===== src/rtl/mem_wb_pkg.sv =====
// Shared types for the MEM/WB pipeline boundary: control bundle, payload layout
// and the helper that suppresses architectural-write controls on empty slots.
package mem_wb_pkg;

    localparam int CTRL_W     = 5;
    localparam int DATA_W_DEF = 64;
    localparam int REG_W_DEF  = 5;

    typedef struct packed {
        logic memtoreg;
        logic regwrite;
        logic r_memtoreg;
        logic jmp_and_link;
        logic lohi_write;
    } mem_wb_ctrl_t;

    typedef struct packed {
        logic [DATA_W_DEF-1:0] mem_data;
        logic [DATA_W_DEF-1:0] alu_data;
        logic [REG_W_DEF-1:0]  dst_reg;
        logic [REG_W_DEF-1:0]  fp_dst_reg;
        mem_wb_ctrl_t          ctrl;
    } mem_wb_payload_t;

    // Controls that write architectural state must never leak from an empty slot.
    function automatic mem_wb_ctrl_t gate_ctrl(input mem_wb_ctrl_t c, input logic v);
        mem_wb_ctrl_t g;
        g              = c;
        g.regwrite     = c.regwrite & v;
        g.jmp_and_link = c.jmp_and_link & v;
        g.lohi_write   = c.lohi_write & v;
        return g;
    endfunction

endpackage


===== src/rtl/pipe_skid_slot.sv =====
// One pipeline storage slot: a payload register plus valid bit with load/clear.
// clear drops the valid bit only; the payload keeps its stale contents.
module pipe_skid_slot #(
    parameter int WIDTH = 8
) (
    input  logic             clk,
    input  logic             rst_n,
    input  logic             load,
    input  logic             set_valid,
    input  logic             clear,
    input  logic [WIDTH-1:0] d,
    output logic             valid,
    output logic [WIDTH-1:0] q
);

    logic             valid_reg;
    logic [WIDTH-1:0] q_reg;

    always_ff @(posedge clk) begin
        if (!rst_n) begin
            valid_reg <= 1'b0;
            q_reg     <= '0;
        end else if (clear) begin
            valid_reg <= 1'b0;
        end else if (load) begin
            valid_reg <= set_valid;
            if (set_valid) begin
                q_reg <= d;
            end
        end
    end

    assign valid = valid_reg;
    assign q     = q_reg;

endmodule


===== src/rtl/mem_wb_pipe_reg.sv =====
// MEM/WB boundary with valid/ready handshake, one-entry skid buffer, flush
// and a saturating count of cycles the writeback stage stalled.
module mem_wb_pipe_reg
    import mem_wb_pkg::*;
#(
    parameter int DATA_W = 64,
    parameter int REG_W  = 5,
    parameter int CNT_W  = 16
) (
    input  logic              clk,
    input  logic              rst_n,
    input  logic              in_valid,
    output logic              in_ready,
    input  logic [DATA_W-1:0] in_mem_data,
    input  logic [DATA_W-1:0] in_alu_data,
    input  logic [REG_W-1:0]  in_dst_reg,
    input  logic [REG_W-1:0]  in_fp_dst_reg,
    input  mem_wb_ctrl_t      in_ctrl,
    input  logic              flush,
    output logic              out_valid,
    input  logic              out_ready,
    output logic [DATA_W-1:0] out_mem_data,
    output logic [DATA_W-1:0] out_alu_data,
    output logic [REG_W-1:0]  out_dst_reg,
    output logic [REG_W-1:0]  out_fp_dst_reg,
    output mem_wb_ctrl_t      out_ctrl,
    input  logic              clr_stats,
    output logic [CNT_W-1:0]  stall_cnt
);

    localparam int PAY_W = 2*DATA_W + 2*REG_W + CTRL_W;
    localparam int MAIN  = 0;
    localparam int SKID  = 1;

    logic [PAY_W-1:0] in_payload;
    logic [PAY_W-1:0] slot_d     [2];
    logic [PAY_W-1:0] slot_q     [2];
    logic             slot_load  [2];
    logic             slot_set   [2];
    logic             slot_clear [2];
    logic             slot_valid [2];

    logic         main_valid;
    logic         skid_valid;
    logic         accept;
    logic         drain;
    logic         main_load;
    mem_wb_ctrl_t main_ctrl;

    logic [CNT_W-1:0] stall_cnt_reg;
    logic [CNT_W-1:0] stall_cnt_next;

    assign in_payload = {in_mem_data, in_alu_data, in_dst_reg, in_fp_dst_reg, in_ctrl};

    // Slot 0 drives the outputs, slot 1 catches the extra beat while WB stalls.
    generate
        for (genvar gi = 0; gi < 2; gi++) begin : g_slot
            pipe_skid_slot #(
                .WIDTH(PAY_W)
            ) u_slot (
                .clk      (clk),
                .rst_n    (rst_n),
                .load     (slot_load[gi]),
                .set_valid(slot_set[gi]),
                .clear    (slot_clear[gi]),
                .d        (slot_d[gi]),
                .valid    (slot_valid[gi]),
                .q        (slot_q[gi])
            );
        end
    endgenerate

    always_comb begin
        main_valid = slot_valid[MAIN];
        skid_valid = slot_valid[SKID];
        accept     = in_valid && !skid_valid && !flush;
        drain      = main_valid && out_ready;
        main_load  = !main_valid || drain;

        slot_load[MAIN]  = main_load;
        slot_set[MAIN]   = skid_valid || accept;
        slot_d[MAIN]     = skid_valid ? slot_q[SKID] : in_payload;
        slot_clear[MAIN] = flush;

        // The skid empties whenever main takes its entry; it is never
        // refilled in that same cycle because in_ready was low.
        slot_load[SKID]  = accept && main_valid && !drain;
        slot_set[SKID]   = 1'b1;
        slot_d[SKID]     = in_payload;
        slot_clear[SKID] = flush || (main_load && skid_valid);
    end

    assign {out_mem_data, out_alu_data, out_dst_reg, out_fp_dst_reg, main_ctrl} = slot_q[MAIN];
    assign out_ctrl  = gate_ctrl(main_ctrl, main_valid);
    assign out_valid = main_valid;
    assign in_ready  = !skid_valid;

    always_comb begin
        stall_cnt_next = stall_cnt_reg;
        if (clr_stats) begin
            stall_cnt_next = '0;
        end else if (main_valid && !out_ready && (stall_cnt_reg != {CNT_W{1'b1}})) begin
            stall_cnt_next = stall_cnt_reg + 1'b1;
        end
    end

    always_ff @(posedge clk) begin
        if (!rst_n) begin
            stall_cnt_reg <= '0;
        end else begin
            stall_cnt_reg <= stall_cnt_next;
        end
    end

    assign stall_cnt = stall_cnt_reg;

endmodule


===== config.mk =====
export PLATFORM = ihp-sg13g2
export DESIGN_NAME = mem_wb_pipe_reg
export DESIGN_NICKNAME = d
export VERILOG_FILES = /design/src/rtl/mem_wb_pkg.sv /design/src/rtl/pipe_skid_slot.sv /design/src/rtl/mem_wb_pipe_reg.sv
export SDC_FILE = /design/constraint.sdc
export NUM_CORES = 1
export LEC_CHECK = 0
export BUFFER_PORTS_ARGS = -buffer_cell sg13g2_buf_2
export CAP_MARGIN = 0
export CORE_UTILIZATION = 30
export DETAILED_ROUTE_END_ITERATION = 8
export GPL_TIMING_DRIVEN = 0
export PLACE_DENSITY_LB_ADDON = 0.25
export SYNTH_ARGS = -nofsm -noshare
export SYNTH_HDL_FRONTEND = slang
export SYNTH_SLANG_ARGS = --single-unit

===== constraint.sdc =====
create_clock -name clk -period 3.3 [get_ports clk]
set_input_delay 0 -clock clk [delete_from_list [all_inputs] [get_ports clk]]
set_output_delay 0 -clock clk [all_outputs]
set_load 0.01 [all_outputs]

==> metrics.md, run 1 <==
| Metric | Value |
|---|---|
| CP required | `3.46 ns` |
| Die width | `roughly 340 um` |
| Grt total ovfl | `0` |
| Max Freq | `0.423 GHz` |
| Num tapcells | `0` |
| CTS Buf Count | `47` |
| R2r worst-path depth | `10` |
| Outcome | `completed` |
| Postcts setup bufs | `0` |
| Post-synth cell types | `32` |
| Max-Cap Viols | `0` |
| Metal4 WL post-DR | `743 um` |
| Routed wl Metal3 | `29.0 mm` |
| Final Setup Violations | `0` |
| Nets@finish | `2,378` |
| Largest register FFs | `286` |
| Drt first pass iters | `4` |
| Net Sw Power | `1.48 mW` |
| Part of the cycle the worst path needs | `0.716` |
| Sw Share | `0.162` |
| Mapped Area | `28,500 um^2` |
| Flop pwr share | `0.561` |
| DIE AREA | `118,000 um^2` |
| Final wirelength | `~64 mm` |
| Clk pin slew, worst setup/hold paths | `0.02 ns` |
| Vias per cell | `between 5 and 6` |
| Combinational share of power | `0.077` |
| Core Footprint | `~94,000 um^2` |
| Total power | `9.18 mW` |
| Final Max Tran Viols | `0` |
| Slew @ Worst Pin | `0.608 ns` |
| Hold WC Path Type | `in2reg` |
| GP Congestion | `0.526` |
| Skew-Pair Late Insertion Delay | `0.28 ns` |
| Setup WS post-layout | `0.938 ns` |
| Mean Syn Cell Area | `21.3 um^2` |
| Sequential Area | `roughly 15,000 um^2` |
| Multi-input gate area | `11,200 um^2` |
| CTS HTree Levels | `3` |
| Diode count | `0` |
| Int Pwr | `7.69 mW` |
| Worst Path Arrival | `roughly 2.5 ns` |
| Max-fanout violation count | `0` |
| Metal2 wire length | `34.7 mm` |
| Final ANT Viol Nets | `0` |
| Gr usage total | `0.0709` |
| CTS sink cnt | `304` |
| Seq/Total Area, Yosys | `0.522` |
| Crit start category | `register` |
| Crit end category | `register` |
| Min cycle time layout | `about 2.4 ns` |
| Power density cells | `237 nW/um^2` |
| CTS tree | `built` |
| Worst Hold Depth | `3` |
| Leak | `3750 nW` |
| Crit-path max FO | `8` |
| # fillers | `between 5,000 and 6,000` |
| Largest net degree at the start of global routing | `9` |
| Worst slew margin | `0.757` |
| YS warnings | `1` |
| WS Path Type | `reg2reg` |
| Cell taking the most area after synthesis | `dfrbpq_1` |
| Detailed Place HPWL | `50.4 mm` |
| Buffers on Ports | `a little over 300` |
| Clk root buf | `buf_16` |
| Clock power frac | `0.362` |
| CTS-repair resized insts | `0` |
| Clock skew | `0.00556 ns` |
| DR iter-0 viols | `352` |
| DRC Markers | `0` |
| Area Growth Syn to Fin | `35.9%` |
| Post-Synthesis Cells | `roughly 1,300` |
| Final core occ | `0.412` |
| Avg WL per Cell | `28.9 um` |
| Die Ht | `about 340 um` |
| Final Hold Viols | `0` |
| Final setup TNS | `0 ns` |
| Share of the synthesized area in the top cell type | `0.522` |
| Via count | `11,188` |
| Setup WS pre-CTS | `0.843 ns` |
| Number of synthesized register bits | `304` |
| IO Pins | `310` |
| Initial core utilization | `0.303` |
| Clock buffer depth | `3` |
| Initial antenna violation count | `0` |
| RSZ-0062 raised after global routing | `false` |
| Number of global-route vias before repair | `12,490` |
| Placement row count | `81` |
| Share of cells above drive strength 1 | `0.185` |
| Max VDD drop | `6.42 mV` |
| First-pass GRT wire length | `between 90 and 100 mm` |
| Synth top area cells | `dfrbpq_1 52%, mux2_1 27%, and2_1 9.4%` |
| Synth Flop Type | `dfrbpq_1` |
| Hold_ws | `0.0429 ns` |
==> final timing paths <==
kind / from / end / slack (ns)
max reg2reg: g_slot[1].u_slot.valid$_SDFFE_PP0P_ / g_slot[1].u_slot.q[87]$_SDFFE_PN0P_ / 0.94
min reg2reg: stall_cnt[2]$_SDFFE_PP0P_ / stall_cnt[2]$_SDFFE_PP0P_ / 0.32
min: rst_n / g_slot[0].u_slot.q[139]$_SDFFE_PN0P_ / 0.04
max: g_slot[1].u_slot.valid$_SDFFE_PP0P_ / g_slot[1].u_slot.q[87]$_SDFFE_PN0P_ / 0.94
==> metrics by stage <==
step | instances | instance area [um^2]
after floorplan | 1641 | 30700
after global routing | 2229 | 38800
final | 2229 | 38800
after global placement | 1949 | 33500
after CTS | 2229 | 38800
after detailed placement | 2030 | 34100
==> cell usage in the layout (no fill, tap or decap), drive strengths merged <==
master       netlist  routed
nand4              5       5
buf              229     667
mux2             432     432
nor4               1       1
or2                2       2
dlygate4sd3        0     150
dfrbpq           304     304
or4                1       1
nor3               7       7
and2             297     297
nand3              6       6
nand2b             4       4
nand2              3       3
o21ai              6       6
a21o               1       1
nor2               9       9
inv                5       5
nor2b              3       3
and3               1       1
and4               5       5
a21oi             14      14
a221oi             2       2
tiehi              1     304
==> cell type report <==
class | count | share of cell area
Sequential cell | 304 | 0.384
Multi-Input combinational cell | 799 | 0.290
Timing Repair Buffer | 539 | 0.150
Buffer | 229 | 0.0607
Clock buffer | 49 | 0.0573
Tie cell | 304 | 0.0569
Inverter | 5 | 0.000702
==> routing by layer <==
layer   vias to the layer above  part of all wire  track usage
Metal1                     6123                 -            -
Metal2                     4954              0.54        0.172
Metal3                      109              0.45        0.116
Metal5                        -           0.00014            0
Metal4                        2             0.012     0.000251
==> cell families after synthesis <==
logic type / Yosys count / share of synthesized area
DFF: 304 / 0.522
buffers and inverters: 234 / 0.0834
muxes: 432 / 0.275
AOI/OAI and AO/OA: 23 / 0.00801
other: 1 / 0.000254
and+or+nand+nor: 344 / 0.111
==> power by group through the flow <==
stage          sequential, mW  clock (mW)  combinational (mW)
2_1_floorplan            5.17           0               0.366
3_3_place_gp             5.18           0               0.574
3_5_place_dp             5.19           0               0.598
4_1_cts                  5.15        3.40               0.715
5_1_grt                  5.15        3.54               0.775
6_report                 5.14        3.33               0.705
==> cells in the mapped netlist, types with 2 or more instances <==
master	instances
nand2_1	3
buf_16	8
nand3_1	6
nor3_1	6
mux2_1	432
o21ai_1	6
dfrbpq_1	304
nand2b_1	3
buf_4	4
nor2_1	8
buf_8	20
a21oi_1	13
inv_1	5
buf_1	180
nand4_1	5
nor2b_1	2
a221oi_1	2
buf_2	17
and4_1	5
and2_1	297
==> critical path: stages (launching register included) <==
cell and delay, ns:
dfrbpq_1 0.18, buf_4 0.09, buf_1 0.21, nor4_2 0.25, buf_8 0.17, buf_16 0.10, buf_1 0.47, buf_16 0.20
buf_1 0.26, mux2_1 0.23, and2_1 0.08
==> timing repair <==
action / 4_1_cts / 5_1_grt
endpoints found under the setup margin: 0 / 0
hold endpoints to repair: 148 / 0
hold buffers: 150 / 0
No activity file was read; power rests on OpenSTA's default activity.
==> run 2: changes to the inputs <==
==> constraint.sdc (replaced) <==
create_clock -name clk -period 2.06 [get_ports clk]
set_input_delay 0 -clock clk [delete_from_list [all_inputs] [get_ports clk]]
set_output_delay 0 -clock clk [all_outputs]
set_load 0.01 [all_outputs]
==> metrics.md, run 2 (same netlist as run 1, synthesis figures left out) <==
| Metric | Value |
|---|---|
| Largest register FFs | `286` |
| Slowest CP cell | `dlygate4sd3_1` |
| Part of the cycle the worst path needs | `0.938` |
| Final Hold Viols | `0` |
| Max-fanout violation count | `0` |
| Finished Layout Cells | `around 2,200` |
| CTS tree | `built` |
| DIE AREA | `118,000 um^2` |
| GP Congestion | `0.526` |
| Final core occ | `0.412` |
| Crit end category | `register` |
| Largest net degree at the start of global routing | `9` |
| CTS HTree Levels | `3` |
| DRC Markers | `0` |
| Hold WC Path Type | `in2reg` |
| # fillers | `5,652` |
| Max Freq | `0.517 GHz` |
| Drt first pass iters | `4` |
| Most frequent cells in the layout | `432 x mux2_1, 327 x buf_2, 304 x dfrbpq_1, 304 x tiehi, 297 x and2_1` |
| Crit-path max FO | `8` |
| Nets@finish | `2,378` |
| Total power | `between 10 and 15 mW` |
| Postcts setup bufs | `0` |
| Grt total ovfl | `0` |
| CTS Buf Count | `47` |
| Multi-input gate area | `~11,000 um^2` |
| Clk root buf | `buf_16` |
| Diode count | `0` |
| Final Max Tran Viols | `0` |
| Min cycle time layout | `1.93 ns` |
| Number of global-route vias before repair | `roughly 12,000` |
| Clk pin slew, worst setup/hold paths | `around 0.020 ns` |
| Max stage delay on crit path | `0.37 ns` |
| Clock buffer depth | `3` |
| Share of cells above drive strength 1 | `0.187` |
| Detailed Place HPWL | `50.4 mm` |
| Commonest non-fill, non-tap cell in the layout | `mux2_1` |
| Crit start category | `register` |
| CTS sink cnt | `304` |
| Num tapcells | `0` |
| CP required | `2.22 ns` |
| Sequential Area | `14,900 um^2` |
| Buffers on Ports | `between 300 and 400` |
| Max-Cap Viols | `0` |
| Worst Path Arrival | `2.09 ns` |
| Die Ht | `343 um` |
| RSZ-0062 raised after global routing | `false` |
| Initial core utilization | `0.303` |
| Area Growth Syn to Fin | `36.0%` |
| Final ANT Viol Nets | `0` |
| Skew-Pair Late Insertion Delay | `0.28 ns` |
| Delay-heaviest family, CP | `buffers and inverters` |
| Power density cells | `about 380 nW/um^2` |
| Most used cell, CP | `buf_8` |
| Final Setup Violations | `0` |
| Core Footprint | `94,200 um^2` |
| Die width | `about 340 um` |
| First-pass GRT wire length | `95.1 mm` |
| Max VDD drop | `10.3 mV` |
| Leak | `around 3800 nW` |
| Initial antenna violation count | `0` |
| DR iter-0 viols | `380` |
| Crit path cell chain | `buf_4, buf_2, nor4_2, buf_8, buf_8, buf_1, mux2_1, and2_1, dlygate4sd3_1` |
| Via count | `11,180` |
| Hold_ws | `0.0430 ns` |
| Worst path bufs/invs | `6` |
| Slew @ Worst Pin | `0.387 ns` |
| Outcome | `completed` |
| Post-Place Cells | `2,030` |
| Worst slew margin | `0.846` |
| Placement row count | `81` |
| Avg WL per Cell | `28.9 um` |
| IO Pins | `310` |
| Clock skew | `0.00568 ns` |
| Gr usage total | `0.0709` |
| Vias per cell | `5.02` |
| WS Path Type | `reg2reg` |
| Final wirelength | `64.5 mm` |
-- run 2: final timing paths --
check                                      start                              endpoint  slack (ns)  depth (start not counted)
max          g_slot[1].u_slot.valid$_SDFFE_PP0P_   g_slot[1].u_slot.q[15]$_SDFFE_PN0P_        0.13                          9
min                                        rst_n  g_slot[0].u_slot.q[139]$_SDFFE_PN0P_        0.04                          3
max reg2reg  g_slot[1].u_slot.valid$_SDFFE_PP0P_   g_slot[1].u_slot.q[15]$_SDFFE_PN0P_        0.13                          9
min reg2reg            stall_cnt[2]$_SDFFE_PP0P_             stall_cnt[2]$_SDFFE_PP0P_        0.32                          2
-- run 2: area by class of cell --
type / count / area share
Multi-Input combinational cell: 799 / 0.290
Tie cell: 304 / 0.0569
Timing Repair Buffer: 539 / 0.151
Inverter: 5 / 0.000702
Buffer: 229 / 0.0607
Clock buffer: 49 / 0.0573
Sequential cell: 304 / 0.384
-- run 2: worst reg2reg max path: cells and delay by family, from the launching register on --
kind | cells | stage delay [ns]
DFF | 1 | 0.18
muxes | 1 | 0.22
buffers and inverters | 6 | 1.11
and+or+nand+nor | 2 | 0.31
-- run 2: per-layer routing --
metal / track usage / wire [um] / vias to the layer above
Metal1: - / - / 6121
Metal2: 0.172 / 34900 / 4968
Metal3: 0.116 / 29000 / 89
Metal4: 0.000251 / 550 / 2
Metal5: 0 / 9 / -
-- run 2: through the flow --
step / TNS (ns) / area, um^2 / setup WS (ns)
final: 0 / 38800 / 0.128
after global routing: 0 / 38800 / 0.0000422
after CTS: 0 / 38800 / 0.0685
after detailed placement: -17.96 / 34100 / -0.397
after global placement: 0 / 33500 / 0.671
after floorplan: 0 / 30700 / 0.932
-- run 2: where the power goes --
group | switching (mW) | internal [mW] | total, mW
registers | 0.0489 | 8.19 | 8.24
logic | 0.467 | 0.662 | 1.13
clock network | 1.87 | 3.46 | 5.33
total | 2.38 | 12.3 | 14.7
-- run 2: repair_timing --
action | 4_1_cts | 5_1_grt
hold endpoints to repair | 148 | 0
setup endpoints to repair | 89 | 0
resized for setup | 4 | 0
hold buffers | 150 | 0
==> run 3: changes to the inputs <==
--- a/config.mk
+++ b/config.mk
@@ -5,8 +5,9 @@
 export SDC_FILE = /design/constraint.sdc
 export NUM_CORES = 1
 export LEC_CHECK = 0
-export BUFFER_PORTS_ARGS = -buffer_cell sg13g2_buf_2
+export BUFFER_PORTS_ARGS = -buffer_cell sg13g2_buf_4
 export CAP_MARGIN = 0
+export CORE_ASPECT_RATIO = 0.6
 export CORE_UTILIZATION = 30
 export DETAILED_ROUTE_END_ITERATION = 8
 export GPL_TIMING_DRIVEN = 0
==> metrics.md, run 3 (same netlist as run 1, synthesis figures left out) <==
| Metric | Value |
|---|---|
| Outcome | `completed` |
| Final core occ | `0.434` |
| Final setup TNS | `0 ns` |
| CTS Buf Count | `47` |
| Metal4 WL post-DR | `206 um` |
| Worst slew margin | `0.849` |
| CTS sink cnt | `304` |
| Number of global-route vias before repair | `12,661` |
| Hold Startpoint | `rst_n` |
| Initial core utilization | `0.306` |
| WS Path Type | `reg2reg` |
| Finished Cell Area | `40,400 um^2` |
| Hold WC Path Type | `in2reg` |
| Part of the cycle the worst path needs | `0.906` |
| Worst Path Arrival | `2.02 ns` |
| Core Footprint | `93,100 um^2` |
| Clock power frac | `0.359` |
| Clock skew | `0.00739 ns` |
| Max stage delay on crit path | `roughly 0.26 ns` |
| Initial antenna violation count | `0` |
| Final ANT Viol Nets | `0` |
| Gr usage total | `0.0739` |
| Detailed Place HPWL | `approximately 54 mm` |
| Min cycle time layout | `1.87 ns` |
| Most frequent cells in the layout | `432 x mux2_1, 313 x buf_4, 304 x dfrbpq_1, 304 x tiehi, 297 x and2_1` |
| Commonest non-fill, non-tap cell in the layout | `mux2_1` |
| Delay-heaviest family, CP | `buffers and inverters` |
| Final Setup Violations | `0` |
| Final wirelength | `67.5 mm` |
| Drt first pass iters | `4` |
| Worst path bufs/invs | `5` |
| Max-Cap Viols | `0` |
| Worst r2r src | `g_slot[0].u_slot.valid$_SDFFE_PP0P_` |
| # fillers | `approximately 5,500` |
| Via count | `11,101` |
| Buffers on Ports | `308` |
| RSZ-0062 raised after global routing | `false` |
| DIE AREA | `119,000 um^2` |
| IO Pins | `310` |
| Share of cells above drive strength 1 | `0.188` |
| Routed wl Metal3 | `31.1 mm` |
| Critical Path Start | `g_slot[0].u_slot.valid$_SDFFE_PP0P_` |
| Grt total ovfl | `0` |
| Power density cells | `367 nW/um^2` |
| Max-fanout violation count | `0` |
| Max Freq | `0.536 GHz` |
| Final Max Tran Viols | `0` |
| Skew-Pair Late Insertion Delay | `around 0.27 ns` |
| First-pass GRT wire length | `100 mm` |
| Die Ht | `274 um` |
| GP Congestion | `0.498` |
| Clock buffer depth | `3` |
| Int Pwr | `12.4 mW` |
| Crit end category | `register` |
| Slowest CP cell | `buf_1` |
| Num tapcells | `0` |
| Largest net degree at the start of global routing | `9` |
| Crit-path max FO | `8` |
| DR iter-0 viols | `307` |
| Finished Layout Cells | `2,226` |
| Sw Share | `0.162` |
| Final Hold Viols | `0` |
| Placed inst area | `35,800 um^2` |
| Combinational share of power | `0.085` |
| Crit start category | `register` |
| Diode count | `0` |
| CTS tree | `built` |
| Avg WL per Cell | `30.3 um` |
| Slew @ Worst Pin | `between 0.3 and 0.4 ns` |
| Clk root buf | `buf_16` |
| CTS HTree Levels | `3` |
| DRC Markers | `0` |
| Area Growth Syn to Fin | `41.7%` |
| Placement row count | `62` |
| Largest register FFs | `286` |
| Post-Place Cells | `2,030` |
| Die width | `433 um` |
| Vias per cell | `4.99` |
| Flop pwr share | `0.555` |
| CP required | `2.22 ns` |
| Nets@finish | `2,375` |
| Max VDD drop | `~4.8 mV` |
| Metal2 wire length | `36.2 mm` |
| Net Sw Power | `2.40 mW` |
| Crit path cell chain | `nor2b_2, nor3_2, buf_2, buf_8, buf_2, buf_8, buf_1, mux2_1, and2_1` |
| Leak | `3630 nW` |
| Clk pin slew, worst setup/hold paths | `around 0.030 ns` |
==> run 3: cell type report <==
class | instances | area, um^2 | area share
multi-input combinational | 799 | 11200 | 0.278
sequential | 304 | 14900 | 0.368
buffer | 229 | 2350 | 0.0582
tie | 304 | 2210 | 0.0546
timing repair buffer | 536 | 7480 | 0.185
clock buffer | 49 | 2220 | 0.0550
inverter | 5 | 27.2 | 0.000673
==> run 3: path summary, 6_finish.rpt <==
check                                    endpoint  slack [ns]  depth (start not counted)
min reg2reg             stall_cnt[3]$_SDFFE_PP0P_        0.33                          2
min          g_slot[0].u_slot.q[112]$_SDFFE_PN0P_        0.04                          3
max           g_slot[0].u_slot.q[51]$_SDFFE_PN0P_        0.19                          9
max reg2reg   g_slot[0].u_slot.q[51]$_SDFFE_PN0P_        0.19                          9
==> run 3: metal layers <==
| layer | vias up | part of all wire | global-route usage |
|---|---|---|---|
| Metal5 | - | 0 | 0 |
| Metal4 | 0 | 0.0031 | 0 |
| Metal3 | 48 | 0.46 | 0.126 |
| Metal2 | 4944 | 0.54 | 0.173 |
| Metal1 | 6109 | - | - |
==> run 3: power by group through the flow <==
| stage | Sequential, mW | Clock (mW) | Combinational (mW) |
|---|---|---|---|
| 3_3_place_gp | 8.30 | 0 | 1.04 |
| 4_1_cts | 8.24 | 5.44 | 1.28 |
| 6_report | 8.24 | 5.33 | 1.26 |
| 3_5_place_dp | 8.31 | 0 | 1.09 |
| 5_1_grt | 8.25 | 5.66 | 1.38 |
| 2_1_floorplan | 8.29 | 0 | 0.586 |
==> run 3: metrics by stage <==
step	power (mW)	setup WS [ns]	hold slack, ns
6_report	14.8	0.194	0.0417
5_1_grt	15.3	0.0234	0.0177
4_1_cts	15.0	0.0425	0.00481
3_5_place_dp	9.40	-0.256	0.221
3_3_place_gp	9.34	0.663	0.222
2_1_floorplan	8.87	0.932	0.123
==> run 3: what timing repair did <==
| item | in CTS | in global routing |
|---|---|---|
| gates resized for setup | 3 | 4 |
| endpoints found under the hold margin | 145 | 0 |
| setup endpoints to repair | 119 | 48 |
| hold buffers | 147 | 0 |
| setup buffers | 0 | 0 |
==> run 3: worst min-delay path, stage by stage <==
cell and delay (ns):
buf_2 0.08, buf_1 0.12, and2_1 0.09
